==> src/rtl/burst_to_apb_master_if.sv <==
`default_nettype none
// ============================================================================
//  Module      : burst_to_apb_master_if
//  Description : Bundles the three buses of the burst-to-APB master bridge:
//                the command/write burst input (bst_*), the APB master
//                (paddr/psel/penable/pwrite/pwdata/prdata/plsverr), the read
//                return burst (rd_*) and the err/idle status pair.
//                Modport "master" is the bridge view; modport "slave" is the
//                view of whatever sits around the bridge.
//  Revision    : 1.0  initial release
// ============================================================================
interface burst_to_apb_master_if #(
    parameter int ADDR_W = 9,
    parameter int DATA_W = 8
);
    // Input burst
    logic              bst_valid;
    logic              bst_ready;
    logic [DATA_W-1:0] bst_data;
    logic              bst_last;
    // APB
    logic [ADDR_W-1:0] paddr;
    logic              psel;
    logic              penable;
    logic              pwrite;
    logic [DATA_W-1:0] pwdata;
    logic [DATA_W-1:0] prdata;
    logic              plsverr;
    // Read return burst
    logic              rd_valid;
    logic              rd_ready;
    logic [DATA_W-1:0] rd_data;
    logic              rd_last;
    // Status
    logic              err;
    logic              idle;

    modport master (
        input  bst_valid, bst_data, bst_last,
        output bst_ready,
        output paddr, psel, penable, pwrite, pwdata,
        input  prdata, plsverr,
        output rd_valid, rd_data, rd_last,
        input  rd_ready,
        output err, idle
    );

    modport slave (
        output bst_valid, bst_data, bst_last,
        input  bst_ready,
        input  paddr, psel, penable, pwrite, pwdata,
        output prdata, plsverr,
        input  rd_valid, rd_data, rd_last,
        output rd_ready,
        input  err, idle
    );
endinterface
`default_nettype wire

==> src/rtl/burst_to_apb_master.sv <==
`default_nettype none
// ============================================================================
//  Module      : burst_to_apb_master
//  Description : Accepts a valid/ready byte burst (CMD, ADDR, then write data
//                or a read LEN) and replays it as zero-wait-state two-phase
//                APB transfers on a 9-bit address space. Read data comes back
//                as a valid/ready burst with rd_last on the final beat.
//  Ports       : clk    - rising-edge clock
//                rst_n  - asynchronous active-low reset
//                bus    - burst_to_apb_master_if.master: bst_* input burst,
//                         APB master signals, rd_* read return, err (sticky
//                         per command), idle (no command in progress)
//  Revision    : 1.0  initial release
// ============================================================================
module burst_to_apb_master #(
    parameter int ADDR_W = 9,
    parameter int DATA_W = 8
) (
    input  logic                         clk,
    input  logic                         rst_n,
    burst_to_apb_master_if.master        bus
);

    localparam int CNT_W = DATA_W + 1;   // holds 1..256 remaining reads

    typedef enum logic [2:0] {
        S_IDLE   = 3'd0,
        S_ADDR   = 3'd1,
        S_LEN    = 3'd2,
        S_WDATA  = 3'd3,
        S_SETUP  = 3'd4,
        S_ACCESS = 3'd5,
        S_RHOLD  = 3'd6,
        S_DRAIN  = 3'd7
    } state_t;

    state_t              r_state,    w_state_n;
    logic [ADDR_W-1:0]   r_paddr,    w_paddr_n;
    logic                r_pwrite,   w_pwrite_n;
    logic [DATA_W-1:0]   r_pwdata,   w_pwdata_n;
    logic                r_wlast,    w_wlast_n;
    logic [CNT_W-1:0]    r_cnt,      w_cnt_n;
    logic                r_rd_valid, w_rd_valid_n;
    logic [DATA_W-1:0]   r_rd_data,  w_rd_data_n;
    logic                r_rd_last,  w_rd_last_n;
    logic                r_err,      w_err_n;
    logic                r_psel;
    logic                r_penable;
    logic                r_bst_ready;
    logic                r_idle;
    logic                w_bst_hs;

    assign w_bst_hs = bus.bst_valid && r_bst_ready;

    // ------------------------------------------------------------------
    // Next-state and next-datapath logic
    // ------------------------------------------------------------------
    always_comb begin
        w_state_n    = r_state;
        w_paddr_n    = r_paddr;
        w_pwrite_n   = r_pwrite;
        w_pwdata_n   = r_pwdata;
        w_wlast_n    = r_wlast;
        w_cnt_n      = r_cnt;
        w_rd_valid_n = r_rd_valid;
        w_rd_data_n  = r_rd_data;
        w_rd_last_n  = r_rd_last;
        w_err_n      = r_err;

        case (r_state)
            S_IDLE: begin
                if (w_bst_hs) begin
                    w_pwrite_n           = bus.bst_data[DATA_W-1];
                    w_paddr_n[ADDR_W-1]  = bus.bst_data[0];
                    // A one-beat burst is malformed: flag it and stay put.
                    if (bus.bst_last) begin
                        w_err_n = 1'b1;
                    end else begin
                        w_err_n   = 1'b0;
                        w_state_n = S_ADDR;
                    end
                end
            end
            S_ADDR: begin
                if (w_bst_hs) begin
                    w_paddr_n[DATA_W-1:0] = bus.bst_data;
                    if (bus.bst_last) begin
                        w_err_n   = 1'b1;
                        w_state_n = S_IDLE;
                    end else begin
                        w_state_n = r_pwrite ? S_WDATA : S_LEN;
                    end
                end
            end
            S_LEN: begin
                if (w_bst_hs) begin
                    w_cnt_n   = (bus.bst_data == '0) ? {1'b1, {DATA_W{1'b0}}}
                                                     : {1'b0, bus.bst_data};
                    // Extra beats after LEN are flushed before reads start.
                    w_state_n = bus.bst_last ? S_SETUP : S_DRAIN;
                end
            end
            S_DRAIN: begin
                if (w_bst_hs && bus.bst_last) begin
                    w_state_n = S_SETUP;
                end
            end
            S_WDATA: begin
                if (w_bst_hs) begin
                    w_pwdata_n = bus.bst_data;
                    w_wlast_n  = bus.bst_last;
                    w_state_n  = S_SETUP;
                end
            end
            S_SETUP: begin
                w_state_n = S_ACCESS;
            end
            S_ACCESS: begin
                if (bus.plsverr) begin
                    w_err_n = 1'b1;
                end
                // Address moves on only after the access phase, so paddr
                // stays put across SETUP and ACCESS.
                w_paddr_n = r_paddr + ADDR_W'(1);
                if (r_pwrite) begin
                    w_state_n = r_wlast ? S_IDLE : S_WDATA;
                end else begin
                    w_rd_data_n  = bus.prdata;
                    w_rd_valid_n = 1'b1;
                    w_rd_last_n  = (r_cnt == CNT_W'(1));
                    w_cnt_n      = r_cnt - CNT_W'(1);
                    w_state_n    = S_RHOLD;
                end
            end
            S_RHOLD: begin
                if (bus.rd_ready) begin
                    w_rd_valid_n = 1'b0;
                    w_rd_last_n  = 1'b0;
                    w_state_n    = (r_cnt != '0) ? S_SETUP : S_IDLE;
                end
            end
            default: begin
                w_state_n = S_IDLE;
            end
        endcase
    end

    // ------------------------------------------------------------------
    // State and output registers. Bus strobes are decoded from the next
    // state so every output comes straight from a flop.
    // ------------------------------------------------------------------
    always_ff @(posedge clk or negedge rst_n) begin
        if (!rst_n) begin
            r_state     <= S_IDLE;
            r_paddr     <= '0;
            r_pwrite    <= 1'b0;
            r_pwdata    <= '0;
            r_wlast     <= 1'b0;
            r_cnt       <= '0;
            r_rd_valid  <= 1'b0;
            r_rd_data   <= '0;
            r_rd_last   <= 1'b0;
            r_err       <= 1'b0;
            r_psel      <= 1'b0;
            r_penable   <= 1'b0;
            r_bst_ready <= 1'b1;
            r_idle      <= 1'b1;
        end else begin
            r_state     <= w_state_n;
            r_paddr     <= w_paddr_n;
            r_pwrite    <= w_pwrite_n;
            r_pwdata    <= w_pwdata_n;
            r_wlast     <= w_wlast_n;
            r_cnt       <= w_cnt_n;
            r_rd_valid  <= w_rd_valid_n;
            r_rd_data   <= w_rd_data_n;
            r_rd_last   <= w_rd_last_n;
            r_err       <= w_err_n;
            r_psel      <= (w_state_n == S_SETUP) || (w_state_n == S_ACCESS);
            r_penable   <= (w_state_n == S_ACCESS);
            r_bst_ready <= (w_state_n != S_SETUP) && (w_state_n != S_ACCESS) &&
                           (w_state_n != S_RHOLD);
            r_idle      <= (w_state_n == S_IDLE);
        end
    end

    assign bus.bst_ready = r_bst_ready;
    assign bus.paddr     = r_paddr;
    assign bus.psel      = r_psel;
    assign bus.penable   = r_penable;
    assign bus.pwrite    = r_pwrite;
    assign bus.pwdata    = r_pwdata;
    assign bus.rd_valid  = r_rd_valid;
    assign bus.rd_data   = r_rd_data;
    assign bus.rd_last   = r_rd_last;
    assign bus.err       = r_err;
    assign bus.idle      = r_idle;

endmodule
`default_nettype wire

==> src/flat_wrapper.sv <==
// flat-port wrapper written by rule: the top's interface ports become plain ports
module burst_to_apb_master_flat 
#(
    parameter int ADDR_W = 9,
    parameter int DATA_W = 8
)
  (clk, rst_n, bus_bst_valid, bus_bst_data, bus_bst_last, bus_bst_ready, bus_paddr, bus_psel, bus_penable, bus_pwrite, bus_pwdata, bus_prdata, bus_plsverr, bus_rd_valid, bus_rd_data, bus_rd_last, bus_rd_ready, bus_err, bus_idle);
  burst_to_apb_master_if #(.ADDR_W(ADDR_W), .DATA_W(DATA_W)) bus_i ();
  input  logic clk;
  input  logic rst_n;
  input wire logic [$bits(bus_i.bst_valid)-1:0] bus_bst_valid;
  input wire logic [$bits(bus_i.bst_data)-1:0] bus_bst_data;
  input wire logic [$bits(bus_i.bst_last)-1:0] bus_bst_last;
  output wire logic [$bits(bus_i.bst_ready)-1:0] bus_bst_ready;
  output wire logic [$bits(bus_i.paddr)-1:0] bus_paddr;
  output wire logic [$bits(bus_i.psel)-1:0] bus_psel;
  output wire logic [$bits(bus_i.penable)-1:0] bus_penable;
  output wire logic [$bits(bus_i.pwrite)-1:0] bus_pwrite;
  output wire logic [$bits(bus_i.pwdata)-1:0] bus_pwdata;
  input wire logic [$bits(bus_i.prdata)-1:0] bus_prdata;
  input wire logic [$bits(bus_i.plsverr)-1:0] bus_plsverr;
  output wire logic [$bits(bus_i.rd_valid)-1:0] bus_rd_valid;
  output wire logic [$bits(bus_i.rd_data)-1:0] bus_rd_data;
  output wire logic [$bits(bus_i.rd_last)-1:0] bus_rd_last;
  input wire logic [$bits(bus_i.rd_ready)-1:0] bus_rd_ready;
  output wire logic [$bits(bus_i.err)-1:0] bus_err;
  output wire logic [$bits(bus_i.idle)-1:0] bus_idle;
  assign bus_i.bst_valid = bus_bst_valid;
  assign bus_i.bst_data = bus_bst_data;
  assign bus_i.bst_last = bus_bst_last;
  assign bus_bst_ready = bus_i.bst_ready;
  assign bus_paddr = bus_i.paddr;
  assign bus_psel = bus_i.psel;
  assign bus_penable = bus_i.penable;
  assign bus_pwrite = bus_i.pwrite;
  assign bus_pwdata = bus_i.pwdata;
  assign bus_i.prdata = bus_prdata;
  assign bus_i.plsverr = bus_plsverr;
  assign bus_rd_valid = bus_i.rd_valid;
  assign bus_rd_data = bus_i.rd_data;
  assign bus_rd_last = bus_i.rd_last;
  assign bus_i.rd_ready = bus_rd_ready;
  assign bus_err = bus_i.err;
  assign bus_idle = bus_i.idle;
  burst_to_apb_master #(.ADDR_W(ADDR_W), .DATA_W(DATA_W)) u_core (.clk(clk), .rst_n(rst_n), .bus(bus_i));
endmodule
==> config.mk <==
export PLATFORM = ihp-sg13g2
export DESIGN_NAME = burst_to_apb_master_flat
export DESIGN_NICKNAME = d
export VERILOG_FILES = /design/src/rtl/burst_to_apb_master_if.sv /design/src/rtl/burst_to_apb_master.sv /design/src/flat_wrapper.sv
export SDC_FILE = /design/constraint.sdc
export NUM_CORES = 1
export LEC_CHECK = 0
export ABC_CLOCK_PERIOD_IN_PS = 1700
export BUFFER_PORTS_ARGS = -buffer_cell sg13g2_buf_2
export CORE_UTILIZATION = 45
export DETAILED_ROUTE_END_ITERATION = 8
export MAX_ROUTING_LAYER = Metal4
export PLACE_DENSITY = 0.79
export SYNTH_ARGS = -nofsm -noshare
export SYNTH_HDL_FRONTEND = slang
export SYNTH_SLANG_ARGS = --single-unit
==> constraint.sdc <==
create_clock -name clk -period 1.7 [get_ports clk]
set_clock_uncertainty 0.15 [all_clocks]
set_input_delay 0.255 -clock clk [delete_from_list [all_inputs] [get_ports clk]]
set_output_delay 0.255 -clock clk [all_outputs]
set_load 0.05 [all_outputs]
==> run summary, run 1 <==
status: completed
IO Port Bufs: 54
largest net degree at the start of global routing: 9
CTS resizes: 0
Tap Cells: 0
Final Setup Violations: 0
Max Freq: 701 MHz
DRT antenna net count: 0
CTS tree: done
net count after synthesis: 283
Syn. warnings: 1
kind of critical path: flip-flop to flip-flop
final period utilization: 83.9%
Seq/Total Area, Yosys: 51.3%
CP required: 1660 ps
Metal3 routed WL: 4.04 mm
Worst Hold Depth: 2
ys flop type: dfrbpq_1
synth top area cells: dfrbpq_1, mux2_1, o21ai_1
cell chain of the critical path: buf_1 -> nand2b_1 -> nor2_2 -> a22oi_1 -> o21ai_1 -> a21o_1
leakage power: 0.287 uW
top post-synthesis cells by count: dfrbpq_1, o21ai_1, a21oi_1, nor2_1, inv_1
Yosys reg bits: 46
Critical Path Source Type: flip-flop
antenna violations before repair: 0
pwr dens: 937 nW/um2
final non-filler cell total: 337
endpoint class of the critical path: flip-flop
Relative slew margins: 88.6%
Die H: 134 um
synthesized netlist cell count: 261
Post-Syn Area: 4390 um2
syn_area_per_cell: 16.8 um2
DR pass1 iterations: 4
Ports: 55
CP Buf/Inv Count: 1
Top delay family on crit path: simple AND/OR/NAND/NOR gates
TritonCTS Buffers: 9
Worst R2R Path Depth: 6
Crit-path slowest cell: dfrbpq_1
fraction of layout cells with a size suffix above 1: 21.1%
core area: 9300 um2
Netlist cell types: 30
Remaining DRCs: 0
VDD IR max: 8.10 mV
Largest stage delay, worst path: 270 ps
DP Cell Count: 326
Hold WC Path Type: input pin to flip-flop
clk buf depth: 2
Via density: 6.28
routability cong.: 0.694
WL/cell: 24.7 um
crit path DAT: 1390 ps
DR vias: 2,117
Max Slew Vio Count: 0
max-fanout violation count: 0
Starting Density: 47.2%
clock root cell: buf_4
number of setup buffers added after CTS: 0
Fin Setup TNS: 0 ps
ant diodes: 0
Metal2 WL: 4.07 mm
DRT Wirelength: 8.32 mm
final hold violation count: 0
Worst Max-Slew Pin Slew: 285 ps
Metal4 wire len: 213 um
Syn-to-layout area delta: 15.1%
Max Cap Violations: 0
row count: 25
minimum clock period: 1430 ps
Worst-Skew Late Latency: 230 ps
DRT iter0 DRCs: 160
vias in the first global route: 2,154
# fillers: 538
area leader, netlist: dfrbpq_1
Levels on crit path: 6
wire length of the first global-routing pass: 13.3 mm
GRT Overall Usage: 9.19%
Critical Path Fanout Max: 8
Reg clk slew, reported paths: 50 ps
RSZ-0062 raised after global routing: no
Die ar.: 17,900 um2
H-tree depth: 3
count leader, synth: dfrbpq_1
Layout Nets: 359
placed wire-length estimate: 6.50 mm
Synth top area share: 51.3%
cts hold-fix bufs: 0
GRT overflow: 0
Die W: 134 um
Num Clock Sinks: 46
-- layout by cell type, fill, tap and decap left out, types with 5 or more instances in the layout --
cell	netlist	layout
buf_2	6	55
dfrbpq_1	46	46
o21ai_1	31	31
nor2_1	24	24
a21oi_1	24	24
inv_1	22	24
buf_1	3	23
mux2_1	18	18
a22oi_1	11	11
nand2b_1	9	9
buf_4	3	9
nand2_1	8	8
nor2b_1	7	7
and2_1	7	7
nor3_1	7	7
a221oi_1	7	7
nor4_1	5	5
nand3_1	5	5
-- final cells by class --
type	count	area [um2]	area share, %
Clock inverter	2	10.9	0.215
Sequential cell	46	2250	44.6
Timing Repair Buffer	78	666	13.2
Clock buffer	9	131	2.58
Inverter	22	120	2.37
Multi-Input combinational cell	180	1880	37.1
-- layer usage --
layer / part of all wire, % / vias to the layer above / track usage, %
Metal5: 0 / - / -
Metal4: 2.6 / 0 / 0.0788
Metal3: 49 / 45 / 11.0
Metal2: 49 / 963 / 15.9
Metal1: - / 1109 / -
-- power breakdown --
part	internal (uW)	switching, uW	total (uW)
clock network	198	226	424
logic	670	1270	1940
registers	2140	240	2380
total	3010	1730	4740
-- stage by stage --
step / util (%) / worst slack [ps] / power [uW] / cell area, um2 / hold WS, ps
2_1_floorplan: - / 286 / 3800 / 4390 / 120
3_3_place_gp: 52.9 / 254 / 4290 / 4920 / 136
3_5_place_dp: 52.9 / 190 / 4330 / 4920 / 142
4_1_cts: 54.4 / 306 / 4760 / 5060 / 68.4
5_1_grt: 54.4 / 183 / 5020 / 5060 / 57.8
6_report: 54.4 / 274 / 4740 / 5060 / 76.3
-- path summary, 6_finish.rpt --
path / from / endpoint / slack [ps]
max reg2reg: u_core.r_state[0] / u_core.bus.paddr[6] / 270
min reg2reg: u_core.r_cnt[8] / u_core.r_cnt[8] / 150
max in group asynchronous: rst_n / u_core.bus.pwrite / 840
min in group asynchronous: rst_n / u_core.r_wlast / 140
max: u_core.r_state[0] / u_core.bus.paddr[6] / 270
min: bus_prdata[0] / u_core.bus.rd_data[0] / 80
-- cell families after synthesis --
group / Yosys count / synth area share, %
and+or+nand+nor: 84 / 17.2
buffers and inverters: 35 / 5.99
AOI/OAI and AO/OA: 77 / 17.6
DFF: 46 / 51.3
muxes: 19 / 7.89
-- flip-flops by register name, indices dropped and copies added (netlist names) --
name,cells
u_core.bus.paddr,9
u_core.r_cnt,9
u_core.bus.pwdata,8
u_core.bus.rd_data,8
u_core.r_state,3
u_core.bus.bst_ready,1
u_core.bus.err,1
u_core.bus.idle,1
u_core.bus.penable,1
u_core.bus.psel,1
u_core.bus.pwrite,1
u_core.bus.rd_last,1
u_core.bus.rd_valid,1
u_core.r_wlast,1
-- worst register-to-register path, stage by stage, from the launching register on --
cell      delay, ps
dfrbpq_1        270
buf_1           150
nand2b_1        230
nor2_2          220
a22oi_1         100
o21ai_1         100
a21o_1           80
No activity file was read; power rests on OpenSTA's default activity.
==> inputs of run 2 (changes only) <==
Settings changed: ABC_CLOCK_PERIOD_IN_PS 1700 to 1400.
Clock period 1.7 ns to 1.4 ns, I/O delays scaled along.
==> run 2 against run 1 <==
Compared with the run above:
- worst hold slack worse by 52 ps
- first-iteration DRC count increased by 10%
- core utilization grew 1.3 points
- non-clock buffer count grew 8
- final cell count increased by 3.9%
- clock power grew 34%
- critical endpoint is now u_core.bus.paddr[8]
==> run summary, run 2 (synthesized netlist as in run 1, its figures left out) <==
status: completed
Layout Nets: 367
minimum clock period: 1330 ps
Hold WC Path Type: input pin to flip-flop
routability cong.: 0.653
clk buf depth: 2
Critical Path Source Type: flip-flop
DR pass1 iterations: 4
kind of critical path: flip-flop to flip-flop
Die ar.: 17,900 um2
cell chain of the critical path: and4_2 -> and3_2 -> and3_1 -> o21ai_1 -> a221oi_1
Max Slew Vio Count: 0
Die H: 134 um
Flop pwr share: 49.1%
Max Freq: 754 MHz
Worst Max-Slew Pin Slew: 293 ps
most frequent cells in the layout: buf_2, dfrbpq_1, o21ai_1
clock root cell: buf_4
Worst-Skew Late Latency: 230 ps
max-fanout violation count: 0
fraction of layout cells with a size suffix above 1: 22.6%
Relative slew margins: 88.3%
CTS tree: done
Area after DPL: 4990 um2
vias in the first global route: 2,256
final period utilization: 94.7%
Ports: 55
Syn-to-layout area delta: 17.8%
H-tree depth: 3
IO Port Bufs: 54
CP Buf/Inv Count: 0
logic gate share of total power: 41.2%
DRT Wirelength: 8.63 mm
Net Switching: 2140 uW
crit path DAT: 1260 ps
Num Clock Sinks: 46
Remaining DRCs: 0
Via density: 6.15
Die W: 134 um
GRT overflow: 0
endpoint class of the critical path: flip-flop
Critical Path Fanout Max: 5
wire length of the first global-routing pass: 13.8 mm
VDD IR max: 7.68 mV
leakage power: 0.285 uW
RSZ-0062 raised after global routing: no
pwr dens: 1130 nW/um2
Final Core Density: 55.6%
TritonCTS Buffers: 9
most common cell after layout, fill and taps aside: buf_2
core area: 9300 um2
DP Cell Count: 334
Fin Setup TNS: 0 ps
Largest stage delay, worst path: 240 ps
antenna violations before repair: 0
power share of the clock group: 9.7%
DRT iter0 DRCs: 176
Starting Density: 47.2%
final hold violation count: 0
Final Setup Violations: 0
placed wire-length estimate: 6.82 mm
Top delay family on crit path: simple AND/OR/NAND/NOR gates
Reg clk slew, reported paths: 50 ps
Sw Share: 36.5%
ant diodes: 0
WL/cell: 24.7 um
DR vias: 2,153
final non-filler cell total: 350
Tap Cells: 0
GRT Overall Usage: 9.42%
design area: 5170 um2
number of setup buffers added after CTS: 0
CP required: 1340 ps
largest net degree at the start of global routing: 9
cell internal pwr: 3730 uW
Crit-path slowest cell: dfrbpq_1
Max Cap Violations: 0
DRT antenna net count: 0
row count: 25
## run 2: changes by cell type in the layout (fill, tap and decap cells not counted), sizes merged
cell,previous run,this run
buf,87,100
## run 2: power by group through the flow
stage / Combinational [uW] / Clock, uW / Sequential [uW]
after floorplan: 1140 / 0 / 3480
after global placement: 2370 / 0 / 2890
after detailed placement: 2420 / 0 / 2900
after CTS: 2420 / 583 / 2880
after global routing: 2640 / 636 / 2940
final: 2420 / 570 / 2880
## run 2: per-stage QoR
step	total power (uW)	hold WS [ps]	setup slack [ps]
after global routing	6210	5.85	3.29
after detailed placement	5310	148	85.2
after CTS	5880	12.7	66.9
after global placement	5260	136	71.5
final	5870	24.3	74.6
after floorplan	4620	120	7.97
## run 2: worst paths after layout
path                                          start                    end  slack, ps  depth (start not counted)
min in group asynchronous                     rst_n        u_core.r_cnt[1]        160                          2
worst max-delay path            u_core.bus.paddr[2]    u_core.bus.paddr[8]         70                          5
max in group asynchronous                     rst_n        u_core.bus.idle        670                          3
worst min-delay path                  bus_prdata[2]  u_core.bus.rd_data[2]         20                          2
worst min register to register      u_core.r_cnt[8]        u_core.r_cnt[8]        160                          2
worst max register to register  u_core.bus.paddr[2]    u_core.bus.paddr[8]         70                          5
## run 2: layout make-up
cell class                 count  area (um2)
clock inverter                 2        10.9
clock buffer                  14         167
multi-input combinational    180        1890
timing repair buffer          86         735
fill                         510        4120
inverter                      22         120
sequential                    46        2260
## run 2: per-layer routing
metal / part of all wire (%) / wire length (um) / track usage [%]
Metal2: 50 / 4300 / 16.0
Metal3: 48 / 4170 / 11.6
Metal4: 1.8 / 158 / 0
Metal5: 0 / 0 / -
## run 2: timing repair
item / in CTS / in global routing
hold buffers: 0 / 0
setup endpoints to repair: 0 / 1
resized for setup: 0 / 1
==> inputs of run 3 (changes only) <==
Settings changed: MAX_ROUTING_LAYER Metal4 to unset.
==> run 3 against run 2 <==
Compared with the run above:
- non-clock buffer count unchanged
- sequential power hardly changed
- final cell count stayed put
- clock power barely moved
==> run summary, run 3 (synthesized netlist as in run 1, its figures left out) <==
status: completed
ant diodes: 0
Worst Hold Slack: 24.7 ps
GRT overflow: 0
GRT Overall Usage: 6.78%
IO Port Bufs: 54
RSZ-0062 raised after global routing: no
Layout Nets: 367
Syn-to-layout area delta: 17.8%
Die H: 134 um
WL/cell: 24.5 um
Ports: 55
routability cong.: 0.524
reg2reg start: u_core.bus.paddr[2]
DP Worst Slack: 85.2 ps
Top delay family on crit path: simple AND/OR/NAND/NOR gates
vias in the first global route: 2,241
CP required: 1330 ps
core area: 9300 um2
Die ar.: 17,900 um2
most frequent cells in the layout: buf_2, dfrbpq_1, o21ai_1
pwr dens: 1130 nW/um2
kind of critical path: flip-flop to flip-flop
max-fanout violation count: 0
wire length of the first global-routing pass: 13.8 mm
# fillers: 510
cts hold-fix bufs: 0
final period utilization: 94.5%
setup slack, reg-to-reg: 80 ps
DP Cell Count: 334
Fin Setup TNS: 0 ps
Final Setup Violations: 0
Final Core Density: 55.6%
row count: 25
DRT antenna net count: 0
FF-to-FF End: u_core.bus.paddr[8]
Die W: 134 um
largest net degree at the start of global routing: 9
Critical Path Source Type: flip-flop
Relative slew margins: 87.9%
Worst-Skew Late Latency: 230 ps
TritonCTS Buffers: 9
Tap Cells: 0
CP Buf/Inv Count: 0
CP endpoint: u_core.bus.paddr[8]
Max Slew Vio Count: 0
endpoint class of the critical path: flip-flop
fraction of layout cells with a size suffix above 1: 22.6%
Critical Path Fanout Max: 5
Num Clock Sinks: 46
most common cell after layout, fill and taps aside: buf_2
Max Cap Violations: 0
clk buf depth: 2
H-tree depth: 3
VDD IR max: 7.67 mV
final worst slack: 76.4 ps
cell chain of the critical path: and4_2 -> and3_2 -> and3_1 -> o21ai_1 -> a221oi_1
Largest stage delay, worst path: 240 ps
Remaining DRCs: 0
Starting Density: 47.2%
Hold WC Path Type: input pin to flip-flop
Worst Max-Slew Pin Slew: 303 ps
leakage power: 0.285 uW
Worst R2R Path Depth: 5
Levels on crit path: 5
DR pass1 iterations: 4
Reg clk slew, reported paths: 50 ps
DRT iter0 DRCs: 148
placed wire-length estimate: 6.82 mm
antenna violations before repair: 0
Max Freq: 756 MHz
final hold violation count: 0
DR vias: 2,140
Crit-path slowest cell: dfrbpq_1
clock root cell: buf_4
minimum clock period: 1320 ps
Critical Path Start: u_core.bus.paddr[2]
DRT Wirelength: 8.59 mm
final non-filler cell total: 350
CTS tree: done
crit path DAT: 1260 ps
Via density: 6.11
run 3: worst min-delay path by stage:
stage                     from  depth (start not counted)  slack, ps               endpoint
2_1_floorplan  u_core.r_cnt[8]                          2        120        u_core.r_cnt[8]
6_report         bus_prdata[2]                          2         20  u_core.bus.rd_data[2]
3_5_place_dp   u_core.r_cnt[8]                          2        150        u_core.r_cnt[8]
3_3_place_gp   u_core.r_cnt[8]                          2        140        u_core.r_cnt[8]
4_1_cts          bus_prdata[2]                          2         10  u_core.bus.rd_data[2]
5_1_grt          bus_prdata[2]                          2          6  u_core.bus.rd_data[2]
run 3: area by class of cell:
| cell class | count | area, um2 | share of cell area, % |
|---|---|---|---|
| sequential | 46 | 2260 | 43.6 |
| multi-input combinational | 180 | 1890 | 36.5 |
| clock inverter | 2 | 10.9 | 0.210 |
| timing repair buffer | 86 | 735 | 14.2 |
| clock buffer | 14 | 167 | 3.23 |
| inverter | 22 | 120 | 2.31 |
run 3: metal layers:
layer	track usage [%]	up-vias	wire (um)
Metal2	16.1	969	4220
Metal3	11.6	43	4160
Metal5	0	-	0
Metal4	0	0	207
Metal1	-	1128	-
run 3: power breakdown:
| group | switching (uW) | total [uW] | internal [uW] |
|---|---|---|---|
| sequential | 285 | 2880 | 2600 |
| clock | 289 | 569 | 281 |
| combinational | 1570 | 2420 | 848 |
| total | 2140 | 5870 | 3730 |
run 3: worst register-to-register path: cells and delay by family, from the launching register on:
kind | cells | stage delay, ps
AO/OA/AOI/OAI | 2 | 230
flip-flops | 1 | 240
AND/OR/NAND/NOR | 3 | 570
run 3: repair_timing:
item	CTS	global route
setup endpoints to repair	0	1
setup buffers	0	0
gates resized for setup	0	1
run 3: through the flow:
stage / total power (uW) / cell area (um2)
detailed placement: 5310 / 4990
global placement: 5260 / 4990
finish: 5870 / 5170
CTS: 5880 / 5160
floorplan: 4620 / 4390
global route: 6210 / 5170
